$ cat config.mk
export PLATFORM = ihp-sg13g2
export DESIGN_NAME = dm_wbuf
export DESIGN_NICKNAME = d
export VERILOG_FILES = /design/src/rtl/dm_wbuf.sv
export SDC_FILE = /design/constraint.sdc
export NUM_CORES = 1
export LEC_CHECK = 0
export BUFFER_PORTS_ARGS = -buffer_cell sg13g2_buf_2
export CAP_MARGIN = 20
export CORE_ASPECT_RATIO = 0.6
export CORE_UTILIZATION = 35
export DETAILED_ROUTE_END_ITERATION = 6
export SYNTH_ARGS = -nofsm -noshare
export SYNTH_HDL_FRONTEND = slang
export SYNTH_SLANG_ARGS = --single-unit
$ cat constraint.sdc
create_clock -name clk -period 1.8 [get_ports clk]
set_input_delay 0.18 -clock clk [delete_from_list [all_inputs] [get_ports clk]]
set_output_delay 0.18 -clock clk [all_outputs]
set_load 0.05 [all_outputs]
$ cat src/rtl/dm_wbuf.sv
// Data-memory store buffer: a circular FIFO of word stores that drains into dm
// when the port is free, with per-byte-lane store-to-load forwarding.
// Optional macro WBUF_MERGE_EN merges a store into the youngest entry on a word match.
`timescale 1ns/1ps

module dm_wbuf #(
    parameter int DEPTH = 4,
    parameter int AW    = 10
) (
    input  logic          clk,
    input  logic          rst,
    input  logic          st_valid,
    input  logic [31:0]   st_addr,
    input  logic [31:0]   st_data,
    input  logic [3:0]    st_be,
    output logic          st_ready,
    input  logic [31:0]   ld_addr,
    output logic [3:0]    ld_fwd_be,
    output logic [31:0]   ld_fwd_data,
    input  logic          dm_busy,
    output logic          dm_we,
    output logic [AW-1:0] dm_addr,
    output logic [31:0]   dm_wdata,
    output logic [3:0]    dm_be,
    output logic          empty
);

    localparam int PW = $clog2(DEPTH);
    localparam int CW = $clog2(DEPTH + 1);

    typedef logic [PW-1:0] ptr_t;

    ptr_t          head, tail, young;
    logic [CW-1:0] count;
    logic [AW-1:0] e_addr [DEPTH];
    logic [31:0]   e_data [DEPTH];
    logic [3:0]    e_be   [DEPTH];
    logic [DEPTH-1:0] e_valid;

    logic [AW-1:0] st_word, ld_word;
    logic          full, push, pop;
    logic          unused_addr_bits;

    assign st_word = st_addr[AW+1:2];
    assign ld_word = ld_addr[AW+1:2];
    assign unused_addr_bits = ^{st_addr[31:AW+2], st_addr[1:0], ld_addr[31:AW+2], ld_addr[1:0]};

    assign full  = (count == CW'(DEPTH));
    assign empty = (count == '0);
    assign young = tail - ptr_t'(1);

`ifdef WBUF_MERGE_EN
    logic young_hit, merge;

    // A full buffer can still take a store that lands on the youngest word.
    assign young_hit = e_valid[young] && (e_addr[young] == st_word);
    assign st_ready  = !full || young_hit;
    assign merge     = st_valid && young_hit && (st_be != 4'b0000) && !(pop && (young == head));
    assign push      = st_valid && st_ready && (st_be != 4'b0000) && !merge;
`else
    assign st_ready = !full;
    assign push     = st_valid && st_ready && (st_be != 4'b0000);
`endif

    // Drain side: head entry goes to dm whenever a load is not using the port.
    assign dm_we    = !empty && !dm_busy;
    assign pop      = dm_we;
    assign dm_addr  = empty ? '0 : e_addr[head];
    assign dm_wdata = empty ? '0 : e_data[head];
    assign dm_be    = empty ? '0 : e_be[head];

    // NOTE: every variable gets a default before the loop so no latch is inferred.
    always_comb begin
        ptr_t idx;
        idx         = '0;
        ld_fwd_be   = '0;
        ld_fwd_data = '0;
        // Walk oldest to youngest so the youngest matching entry wins each lane.
        for (int i = 0; i < DEPTH; i++) begin
            idx = head + ptr_t'(i);
            if (e_valid[idx] && (e_addr[idx] == ld_word)) begin
                for (int k = 0; k < 4; k++) begin
                    if (e_be[idx][k]) begin
                        ld_fwd_be[k]          = 1'b1;
                        ld_fwd_data[8*k +: 8] = e_data[idx][8*k +: 8];
                    end
                end
            end
        end
    end

    // NOTE: sequential state uses non-blocking assignments only.
    always_ff @(posedge clk or posedge rst) begin
        if (rst) begin
            head    <= '0;
            tail    <= '0;
            count   <= '0;
            e_valid <= '0;
        end else begin
            if (push) begin
                tail           <= tail + ptr_t'(1);
                e_valid[tail]  <= 1'b1;
            end
            if (pop) begin
                head           <= head + ptr_t'(1);
                e_valid[head]  <= 1'b0;
            end
            case ({push, pop})
                2'b10:   count <= count + CW'(1);
                2'b01:   count <= count - CW'(1);
                default: count <= count;
            endcase
        end
    end

    // NOTE: entry payload is not reset; the valid bits alone decide what is live.
    always_ff @(posedge clk) begin
        if (push) begin
            e_addr[tail] <= st_word;
            e_data[tail] <= st_data;
            e_be[tail]   <= st_be;
        end
`ifdef WBUF_MERGE_EN
        if (merge) begin
            for (int k = 0; k < 4; k++) begin
                if (st_be[k]) e_data[young][8*k +: 8] <= st_data[8*k +: 8];
            end
            e_be[young] <= e_be[young] | st_be;
        end
`endif
    end

endmodule

# Word-level counts from Yosys, hierarchy flattened

Memory sizes are Yosys's and may differ from the RTL's.
Cells that the tools add are included.

Register bits after elaboration: 11
Bits in writable memories: 184
Input bits: 104
Output and inout bits: 85
Memories: 3

$add $sub $neg: 6
Order comparisons: 7
Eq/ne operators: 7
Multiplexer cells: 60
Bitwise gates (word level): 3
Reduce and logical (&&, ||, !) cells: 15

Memory list:

| name   | depth | width | rd ports | clocked after memory_dff | wr ports | RTL line | text |
|---|---|---|---|---|---|---|---|
| e_data | 4     | 32    | 4        | 0                        | 1        | 36       | `logic [31:0] e_data [DEPTH];` |
| e_addr | 4     | 10    | 4        | 0                        | 1        | 35       | `logic [AW-1:0] e_addr [DEPTH];` |
| e_be   | 4     | 4     | 4        | 0                        | 1        | 37       | `logic [3:0] e_be [DEPTH];` |

Operators by type and width:

| kind                | count |
|---|---|
| $mux 32             | 5 |
| $mux 8              | 16 |
| $eq 10x10->1        | 4 |
| $mux 4              | 7 |
| $mux 1              | 24 |
| $lt 2x3->1 const B  | 5 |
| $mux 10             | 1 |
| $logic_and 1x1->1   | 9 |
| $bmux 1 s2          | 4 |
| $pmux 3 s2          | 1 |
| $add 2x1->2 const B | 2 |
| $add 2x2->2 const B | 2 |
| $and 4x4->4         | 1 |
| $demux 1 s2         | 2 |
| $ge 2x1->1 const B  | 2 |
| $not 4->4           | 1 |
| $or 4x4->4          | 1 |
| $reduce_bool 4->1   | 1 |
| $add 3x1->3 const B | 1 |
| $eq 3x3->1 const B  | 1 |
| $logic_not 1->1     | 3 |
| $logic_not 3->1     | 1 |
| $sub 3x1->3 const B | 1 |
| $eq 2x1->1 const B  | 1 |
| 2 further kinds     | 2 |

# Depth between registers and ports, before layout

Gate-level depths: netlist (run 1).

Depth after elaboration: 10
Gate-level depth with buffers: 13
Depth with buffers taken out: 7

# Least setup slack after synthesis (run 1)

OpenSTA, ideal clock, no wires.

Path type: reg-to-output
Start: register head[0]
End: output port ld_fwd_data[17]
Data arrival time: 1.927 ns
Required time: 1.620 ns
Setup slack: -0.307 ns
Cell stages (with the launch flop): 12
Buffers on the path: 4
Path through: dfrbpq_1 > buf_16 > buf_16 > mux2_1 > xor2_1 > a221oi_1 > and4_1 > buf_4 > and4_1 > buf_4 > a221oi_1 > a221oi_1

Cells in the longest elaborated chain, start to end: 10
Elaborated cells on any way between the ends: 30
Classes of those cells: add/sub: 3; eq/ne: 4; mux: 16; reduce/logical: 4; memory: 3

Ends and longest elaborated chain:

| what                                                 | RTL line | text |
|---|---|---|
| start: declaration                                   | 33       | `ptr_t head, tail, young;` |
| start signal: assignment                             | 105      | `head <= head + ptr_t'(1);` |
| branches (longest 9 deep; another with $mem_v2 4x10) | --       |  |
| $mux 32 *                                            | 81       | `if (e_valid[idx] && (e_addr[idx] == ld_word)) begin` |
| end: declaration                                     | 19       | `output logic [31:0] ld_fwd_data,` |

Mark *: on every way between the ends. The select of a mux whose other input is x is not followed.

# Worst setup path in the final report (run 1)

Start: register head[0]
End: output port ld_fwd_data[11]

The elaborated chain is that of the path after synthesis.

==> flow_metrics.py, run 1 <==
metrics = {
    "outcome": {
        "outcome": "complete, but fails checks",
        "violations": "max-fanout violations, negative setup slack",
    },
    "synthesis": {
        "ys_types": 34,
        "yosys_warnings": 1,
        "synthCells": 1393,
        "synth.top_cell.area_share_pct": 37.5,
        "yosysSeqAreaShare_pct": 37.5,
        "avgSynthCellArea_um2": 18.3,
        "synth.area.top_cells": "dfrbpq_1, mux2_1, a221oi_1, nor2b_1, nor2_1",
        "yosysTopAreaCell": "dfrbpq_1",
        "syn_area_um2": 25500,
        "ys_ff_latch": 195,
    },
    "clock_network": {
        "cts_made_buffers": 49,
        "clk_pin_slew_ns": 0.02,
        "h-tree-depth": 5,
        "cts-root-buf": "buf_16",
        "cts_sinks": 195,
        "cts_tree": "built",
        "clkLatencyLatePin_ns": 0.30,
        "ctsHoldBuffers": 0,
        "cts_max_path_buffers": 3,
    },
    "floorplan": {
        "rows": 54,
        "start_util_pct": 35.9,
        "taps": 0,
        "die_h_um": 244,
        "dieArea_um2": 93600,
        "io_pins": 189,
        "core-area_um2": 71000,
        "die_x_um": 383,
    },
    "setup_path": {
        "worstSetupPathType": "flip-flop to output pin",
        "required_ns": 1.62,
        "arrival_ns": 2.43,
        "cp_max_fo": 7,
        "end_kind": "output pin",
        "critPathLaunchType": "flip-flop",
        "reg2reg_slack_ns": 0.30,
    },
    "cells_and_area": {
        "nets": 2168,
        "layout.cells.non_filler": 2066,
        "area_growth_pct": 33.6,
        "layout-drive-gt1-share_pct": 19.9,
        "post-route-util_pct": 47.9,
        "num_antenna_cells": 0,
        "nFillCells": 4035,
    },
    "sta": {
        "maxSlewHeadroom_pct": 87.9,
        "final_hold_viol_count": 0,
        "clock_skew_ns": 0.00647,
        "slew_viol_final": 0,
        "tightestPinTransition_ns": 0.302,
        "period_share_pct": 145,
        "drv_fanout": 1,
        "tns_ns": -33.11,
        "rsz0062_at_grt": "true",
        "setup-violations-final": 63,
        "finalCriticalPeriod_ns": 2.61,
        "fmaxAchievable_mhz": 384,
        "setup_slack_ns": -0.807,
        "whs_ns": 0.0936,
    },
    "grt": {
        "overflow": 0,
        "grt_max_degree": 17,
        "antenna_found_initial": 0,
        "globalRouteTotalUtil_pct": 8.71,
        "grt_pass1_vias": 13124,
        "grt_pass1_wl_um": 95100,
    },
    "detailed_routing": {
        "viasPerCell": 5.95,
        "routed_wl_um": 62400,
        "drt_iter0_drc": 691,
        "vias": 12289,
        "ant_nets": 0,
        "post_drt_wl_per_cell_um": 30.2,
        "firstDrtPassIters": 5,
        "post-route-drc-count": 0,
    },
    "place": {
        "dp.cells": 1979,
        "hpwl_um": 48900,
        "io_buffers": 144,
        "place.gp.congestion": 0.486,
    },
    "run": {
        "cap_viol_max_count": 0,
    },
    "pwr": {
        "clkPwrFrac_pct": 16.6,
        "powerDensity_nw_per_um2": 991,
        "p_int_mw": 22.5,
        "power.total_mw": 33.7,
        "seq_power_share_pct": 29.8,
        "swShare_pct": 33.3,
        "p_leak_nw": 2600,
        "power.switching_mw": 11.2,
        "peakVddDrop_mv": 24.1,
        "combinationalPowerShare_pct": 53.7,
    },
    "min_path": {
        "hold_class": "input pin to flip-flop",
    },
}
## timing repair
item	4_1_cts	5_1_grt
setup endpoints to repair	71	70
hold endpoints to repair	0	0
setup buffers	28	10
resized for setup	193	22
pin swaps	51	38
## layout by cell type, fill, tap and decap left out, types with 57 or more instances in the layout
cell type,instances
mux2_1,412
buf_2,164
buf_16,57
dfrbpq_1,193
a221oi_1,63
nor2b_1,66
a21oi_1,71
tiehi,184
buf_1,268
buf_8,75
buf_4,82
nor2_1,95
## final timing paths
kind                             startpoint              end  cells past startpoint
worst max-delay path                head[0]  ld_fwd_data[11]                     13
worst min-delay path            st_data[13]    e_data[2][13]                      2
worst max register to register     count[0]    e_data[0][15]                      8
worst min register to register      tail[0]          tail[0]                      1
max in group asynchronous               rst       e_valid[0]                      3
min in group asynchronous               rst         count[0]                      2
## power groups by stage
| stage | Sequential, mW | Clock (mW) | Combinational [mW] |
|---|---|---|---|
| 2_1_floorplan | 9.63 | 0 | 11.8 |
| 3_3_place_gp | 9.98 | 0 | 16.0 |
| 3_5_place_dp | 10.1 | 0 | 16.3 |
| 4_1_cts | 10.1 | 5.65 | 17.9 |
| 5_1_grt | 10.3 | 5.84 | 19.4 |
| 6_report | 10.0 | 5.59 | 18.1 |
## flip-flops by register name (all words and copies together) (netlist names)
| signal | count |
|---|---|
| e_addr | 40 |
| e_data | 128 |
| head | 2 |
| e_valid | 4 |
| e_be | 16 |
| tail | 2 |
| count | 3 |
## kinds of logic (layout without fill, tap and decap cells)
family          count (synthesis)  in the layout  share of synthesized area (%)
other cells                     1            184                         0.0285
buf+inv                       176            666                           7.72
mux                           429            429                           31.7
simple gates                  351            351                           12.2
flops                         195            195                           37.5
xor+xnor                       43             43                           2.45
compound gates                198            198                           8.48
## worst max-delay path: stages, from the launching register on
cell	delay [ns]
dfrbpq_2	0.20
buf_8	0.10
buf_8	0.08
mux2_1	0.16
xor2_1	0.12
a221oi_1	0.24
and4_1	0.23
buf_8	0.10
buf_8	0.07
and4_1	0.19
buf_8	0.11
a221oi_1	0.08
a221oi_1	0.25
buf_4	0.21
## cell usage after synthesis (all sizes together)
library cell  instances
mux2                415
dfrbpq              195
buf                 159
nor2                 97
nor2b                79
a21oi                72
a221oi               63
o21ai                53
nand2                52
nand3                39
xnor2                38
and4                 19
inv                  17
nand4                16
mux4                 14
and2                 13
and3                 11
nor3                  9
a22oi                 8
nand2b                8
xor2                  5
nor4                  3
a21o                  2
or4                   2
nand3b                1
or2                   1
or3                   1
tiehi                 1
## routing by layer
metal | vias to the layer above | track usage [%] | wire length, um
Metal5 | - | 0 | 0
Metal4 | 0 | 0.152 | 1520
Metal3 | 260 | 15.0 | 29400
Metal2 | 5676 | 20.2 | 31500
Metal1 | 6353 | - | -
## stage by stage
step	cell area (um^2)	setup WS, ns
2_1_floorplan	27000	-0.242
3_3_place_gp	30300	-0.516
3_5_place_dp	30300	-0.546
4_1_cts	33900	-0.820
5_1_grt	34100	-0.983
6_report	34100	-0.807
## cell type report
| class | instances | area [um^2] | area share (%) |
|---|---|---|---|
| Clock inverter | 3 | 16.3 | 0.0480 |
| Timing Repair Buffer | 596 | 6750 | 19.8 |
| Tie cell | 184 | 1340 | 3.92 |
| Clock buffer | 50 | 2230 | 6.55 |
| Inverter | 17 | 98.0 | 0.288 |
| Sequential cell | 195 | 9560 | 28.1 |
| Multi-Input combinational cell | 1021 | 14100 | 41.3 |
No activity file was read; power rests on OpenSTA's default activity.
==> inputs of run 2 (changes only) <==
- clock period: 1.8 -> 3.2 ns (I/O delays scaled with it)
==> run 2 against run 1 <==
The run ends with max-fanout violations unresolved. Non-clock buffer count fell by 289. Total power down 50%. Via count down 8.2%. Clock power down 44%. Critical path depth decreased by 1. Global-route usage fell by 0.69 points. Cell area down 13%. Register-to-register slack better by 1.0 ns. Combinational power shrank 55%. First-iteration DRC count up 11%. Wire length shrank 7.5%. Critical endpoint is now ld_fwd_data[10].
==> flow_metrics.py, run 2 (synthesis gave the netlist of run 1 again) <==
metrics = {
    "grt": {
        "globalRouteTotalUtil_pct": 8.02,
        "overflow": 0,
        "grt_pass1_vias": 11940,
        "grt_max_degree": 17,
        "grt_pass1_wl_um": 87100,
        "antenna_found_initial": 0,
    },
    "setup_path": {
        "crit_buf_inv": 5,
        "cp.depth": 12,
        "cp_max_fo": 8,
        "crit_family": "buffers and inverters",
        "critPathLaunchType": "flip-flop",
        "reg2reg_slack_ns": 1.31,
        "critPathMaxStageDelay_ns": 0.33,
        "crit_chain": "buf_1 -> buf_8 -> buf_1 -> mux2_1 -> nand2b_1 -> nand2b_1 -> o21ai_1 -> buf_1 -> and4_1 -> a221oi_1 -> a221oi_1 -> buf_2",
        "end_kind": "output pin",
        "arrival_ns": 2.73,
        "r2r-start": "count[0]",
        "required_ns": 2.88,
        "worstSetupPathType": "flip-flop to output pin",
        "cp_common_cell": "buf_1",
        "r2r-end": "e_data[2][8]",
        "r2r_cells": 8,
        "cp_slowest_cell": "and4_1",
    },
    "cells_and_area": {
        "nets": 1879,
        "mostFrequentLayoutCell": "mux2_1",
        "largest_reg_flops": 128,
        "num_antenna_cells": 0,
        "multiInputGateArea_um2": 14000,
        "layout-drive-gt1-share_pct": 13.0,
        "nFillCells": 4252,
        "layout.cells.non_filler": 1776,
        "top_regs": "e_data x128, e_addr x40, e_be x16",
        "seqCellArea_um2": 9550,
        "area_growth_pct": 16.9,
        "largest-register": "e_data",
        "layout_common_cells": "mux2_1, dfrbpq_1, tiehi",
        "finalInstanceArea_um2": 29800,
    },
    "detailed_routing": {
        "post_drt_wl_per_cell_um": 32.5,
        "routed_wl_um": 57800,
        "post-route-drc-count": 0,
        "ant_nets": 0,
        "vias": 11284,
        "firstDrtPassIters": 6,
        "viasPerCell": 6.35,
        "drt_iter0_drc": 764,
    },
    "floorplan": {
        "core-area_um2": 71000,
        "rows": 54,
        "die_h_um": 244,
        "start_util_pct": 35.9,
        "taps": 0,
        "dieArea_um2": 93600,
        "io_pins": 189,
        "die_x_um": 383,
    },
    "clock_network": {
        "cts_max_path_buffers": 3,
        "cts_sinks": 195,
        "cts_made_buffers": 49,
        "cts_tree": "built",
        "ctsHoldBuffers": 0,
        "clkLatencyLatePin_ns": 0.30,
        "cts-root-buf": "buf_16",
        "clk_pin_slew_ns": 0.02,
        "h-tree-depth": 5,
    },
    "pwr": {
        "p_leak_nw": 2780,
        "powerDensity_nw_per_um2": 567,
        "power.total_mw": 16.9,
        "peakVddDrop_mv": 7.88,
    },
    "sta": {
        "tns_ns": 0,
        "maxSlewHeadroom_pct": 75.9,
        "whs_ns": 0.236,
        "slew_viol_final": 0,
        "clock_skew_ns": 0.00719,
        "rsz0062_at_grt": "false",
        "setup-violations-final": 0,
        "final_hold_viol_count": 0,
        "period_share_pct": 95.5,
        "fmaxAchievable_mhz": 327,
        "tightestPinTransition_ns": 0.604,
        "drv_fanout": 1,
        "finalCriticalPeriod_ns": 3.05,
    },
    "place": {
        "place.gp.congestion": 0.490,
        "placed_area_um2": 27500,
        "io_buffers": 144,
        "hpwl_um": 46200,
        "dp.cells": 1724,
    },
    "run": {
        "cap_viol_max_count": 0,
    },
    "min_path": {
        "hold_depth": 2,
        "min_from": "st_data[11]",
        "whs_endpoint": "e_data[2][11]",
        "hold_class": "input pin to flip-flop",
    },
    "outcome": {
        "outcome": "complete, but fails checks",
        "violations": "max-fanout violations",
    },
}
## run 2: changes by cell type in the layout (fill, tap and decap cells not counted), moves of 8 or more
cell	change
buf_16	-8
nor2b_1	+13
buf_8	-73
nor2b_2	-13
buf_4	-78
buf_1	-132
## run 2: routing by layer
metal   GRT usage (%)  routed length, um  vias to the layer above
Metal1              -                  -                     5773
Metal2           18.3              28500                     5228
Metal3           14.1              27800                      273
Metal4         0.0968               1390                       10
Metal5              0                 79                        -
## run 2: how the worst max path moves through the flow
stage                            endpoint  startpoint
final                     ld_fwd_data[10]     head[0]
after global routing      ld_fwd_data[10]     head[0]
after CTS                 ld_fwd_data[27]     head[0]
after detailed placement  ld_fwd_data[27]     head[0]
after global placement    ld_fwd_data[27]     head[0]
after floorplan           ld_fwd_data[17]     head[0]
## run 2: metrics by stage
| stage | worst slack [ns] | utilization (%) |
|---|---|---|
| after global routing | 0.000648 | 41.9 |
| after global placement | 0.242 | 38.7 |
| after detailed placement | 0.173 | 38.7 |
| final | 0.145 | 41.9 |
| after floorplan | 0.953 | - |
| after CTS | 0.0123 | 41.9 |
## run 2: power breakdown
part	total (mW)	internal, mW	switching, mW
logic	8.07	3.86	4.21
clock network	3.15	2.22	0.923
registers	5.69	5.01	0.679
total	16.9	11.1	5.81
## run 2: area by class of cell
type                    instances  area share (%)
flip-flops and latches        195            32.1
clock inverters                 3          0.0548
tie cells                     184            4.48
repair buffers                307            8.69
multi-input cells            1021            46.9
inverters                      17           0.317
clock buffers                  49            7.46
## run 2: what timing repair did
action                                  in CTS  in global routing
hold endpoints to repair                     0                  0
pin swaps                                    0                  2
endpoints found under the setup margin      21                 29
setup buffers                                0                  0
resized for setup                            2                 21
==> inputs of run 3 (changes only) <==
- clock period: 3.2 -> 3.8 ns (I/O delays scaled with it)
==> run 3 against run 2 <==
The flow still finishes with violations (max-fanout violations). Sequential share of layout area grew 0.19 points. Core utilization down 0.26 points. Wire length is 0.23% higher. Global-route usage about the same. Cell area fell by 0.61%. Clock-buffer cell count unchanged. Clock power shrank 16%. Non-clock buffer count decreased by 11.
==> flow_metrics.py, run 3 (synthesis gave the netlist of run 1 again) <==
metrics = {
    "sta": {
        "finalCriticalPeriod_ns": 3.52,
        "final_hold_viol_count": 0,
        "period_share_pct": 92.6,
        "whs_ns": 0.297,
        "slew_viol_final": 0,
        "maxSlewHeadroom_pct": 75.4,
        "clock_skew_ns": 0.00480,
        "tns_ns": 0,
        "rsz0062_at_grt": "false",
        "setup-violations-final": 0,
        "tightestPinTransition_ns": 0.617,
        "drv_fanout": 1,
        "setup_slack_ns": 0.281,
        "fmaxAchievable_mhz": 284,
    },
    "grt": {
        "overflow": 0,
        "grt_pass1_vias": 11757,
        "antenna_found_initial": 0,
        "grt_max_degree": 17,
        "grt_pass1_wl_um": 86500,
        "globalRouteTotalUtil_pct": 8.01,
    },
    "outcome": {
        "outcome": "complete, but fails checks",
        "violations": "max-fanout violations",
    },
    "pwr": {
        "power.total_mw": 14.2,
        "p_leak_nw": 2790,
        "powerDensity_nw_per_um2": 479,
        "peakVddDrop_mv": 6.68,
    },
    "detailed_routing": {
        "post-route-drc-count": 0,
        "viasPerCell": 6.31,
        "routed_wl_um": 57900,
        "ant_nets": 0,
        "vias": 11144,
        "post_drt_wl_per_cell_um": 32.8,
        "firstDrtPassIters": 5,
        "drt_iter0_drc": 788,
    },
    "clock_network": {
        "cts_tree": "built",
        "clk_pin_slew_ns": 0.02,
        "clkLatencyLatePin_ns": 0.30,
        "ctsHoldBuffers": 0,
        "cts_sinks": 195,
        "ctsResizeCount": 0,
        "h-tree-depth": 5,
        "cts_setup_buffers": 0,
        "cts_made_buffers": 49,
        "cts_max_path_buffers": 3,
        "cts-root-buf": "buf_16",
    },
    "cells_and_area": {
        "largest_reg_flops": 128,
        "top_regs": "e_data x128, e_addr x40, e_be x16",
        "layout-drive-gt1-share_pct": 11.6,
        "largest-register": "e_data",
        "mostFrequentLayoutCell": "mux2_1",
        "num_antenna_cells": 0,
        "layout_common_cells": "mux2_1, dfrbpq_1, tiehi",
        "area_growth_pct": 16.2,
        "layout.cells.non_filler": 1765,
        "nets": 1868,
    },
    "setup_path": {
        "worstSetupPathType": "flip-flop to output pin",
        "critPathLaunchType": "flip-flop",
        "r2r_cells": 8,
        "cp_max_fo": 8,
        "r2r-end": "e_data[2][27]",
        "critPathMaxStageDelay_ns": 0.35,
        "r2r-start": "count[0]",
        "crit_chain": "buf_1 -> buf_1 -> buf_1 -> mux4_1 -> inv_1 -> nor4_1 -> and3_1 -> buf_1 -> and2_1 -> a221oi_1 -> a221oi_1 -> buf_2",
        "required_ns": 3.42,
        "cp_common_cell": "buf_1",
        "arrival_ns": 3.14,
        "cp_slowest_cell": "and3_1",
        "end_kind": "output pin",
        "reg2reg_slack_ns": 1.88,
    },
    "min_path": {
        "hold_depth": 2,
        "min_from": "st_data[29]",
        "hold_class": "input pin to flip-flop",
        "whs_endpoint": "e_data[0][29]",
    },
    "place": {
        "pre_cts_ws_ns": 0.574,
        "hpwl_um": 45700,
        "dp.cells": 1713,
        "place.gp.congestion": 0.488,
        "io_buffers": 144,
    },
    "floorplan": {
        "rows": 54,
        "io_pins": 189,
        "core-area_um2": 71000,
        "start_util_pct": 35.9,
        "dieArea_um2": 93600,
        "die_x_um": 383,
        "die_h_um": 244,
        "taps": 0,
    },
    "run": {
        "cap_viol_max_count": 0,
    },
}
## run 3: cell types whose count changed in the layout (fill, tap and decap cells not counted), sizes merged
cell and change:
buf -11
## run 3: worst max-delay path, delay by kind of cell, from the launching register on
family / cells / cell delay [ns]
buffers and inverters: 6 / 1.18
AND/OR/NAND/NOR: 3 / 0.81
AO/OA/AOI/OAI: 2 / 0.37
flip-flops: 1 / 0.28
multiplexers: 1 / 0.20
## run 3: area by class of cell
cell class / count / area (um^2)
Clock buffer: 49 / 2220
Inverter: 17 / 94.3
Tie cell: 184 / 1340
Fill cell: 4249 / 41400
Timing Repair Buffer: 296 / 2420
Sequential cell: 195 / 9550
Clock inverter: 3 / 16.3
Multi-Input combinational cell: 1021 / 14000
## run 3: layer usage
metal   wire length [um]  part of all wire, %  track usage [%]
Metal5               128                 0.22                0
Metal2             29000                   50             18.3
Metal3             27100                   47             14.0
Metal4              1660                  2.9            0.226
## run 3: how the worst max path moves through the flow
stage	from	end	slack, ns	cells past startpoint
floorplan	ld_addr[8]	ld_fwd_data[17]	1.49	9
global placement	head[0]	ld_fwd_data[16]	0.66	13
detailed placement	head[0]	ld_fwd_data[10]	0.57	12
CTS	head[0]	ld_fwd_data[10]	0.23	12
global route	head[0]	ld_fwd_data[18]	0.04	13
finish	head[0]	ld_fwd_data[10]	0.28	12
## run 3: power breakdown
part / total, mW / internal, mW / switching [mW]
clock: 2.65 / 1.87 / 0.779
sequential: 4.77 / 4.21 / 0.558
combinational: 6.76 / 3.21 / 3.55
## run 3: stage by stage
| step | instance area [um^2] | utilization [%] |
|---|---|---|
| final | 29600 | 41.7 |
| after global routing | 29600 | 41.7 |
| after CTS | 29600 | 41.7 |
| after detailed placement | 27400 | 38.5 |
| after global placement | 27400 | 38.5 |
| after floorplan | 26800 | - |
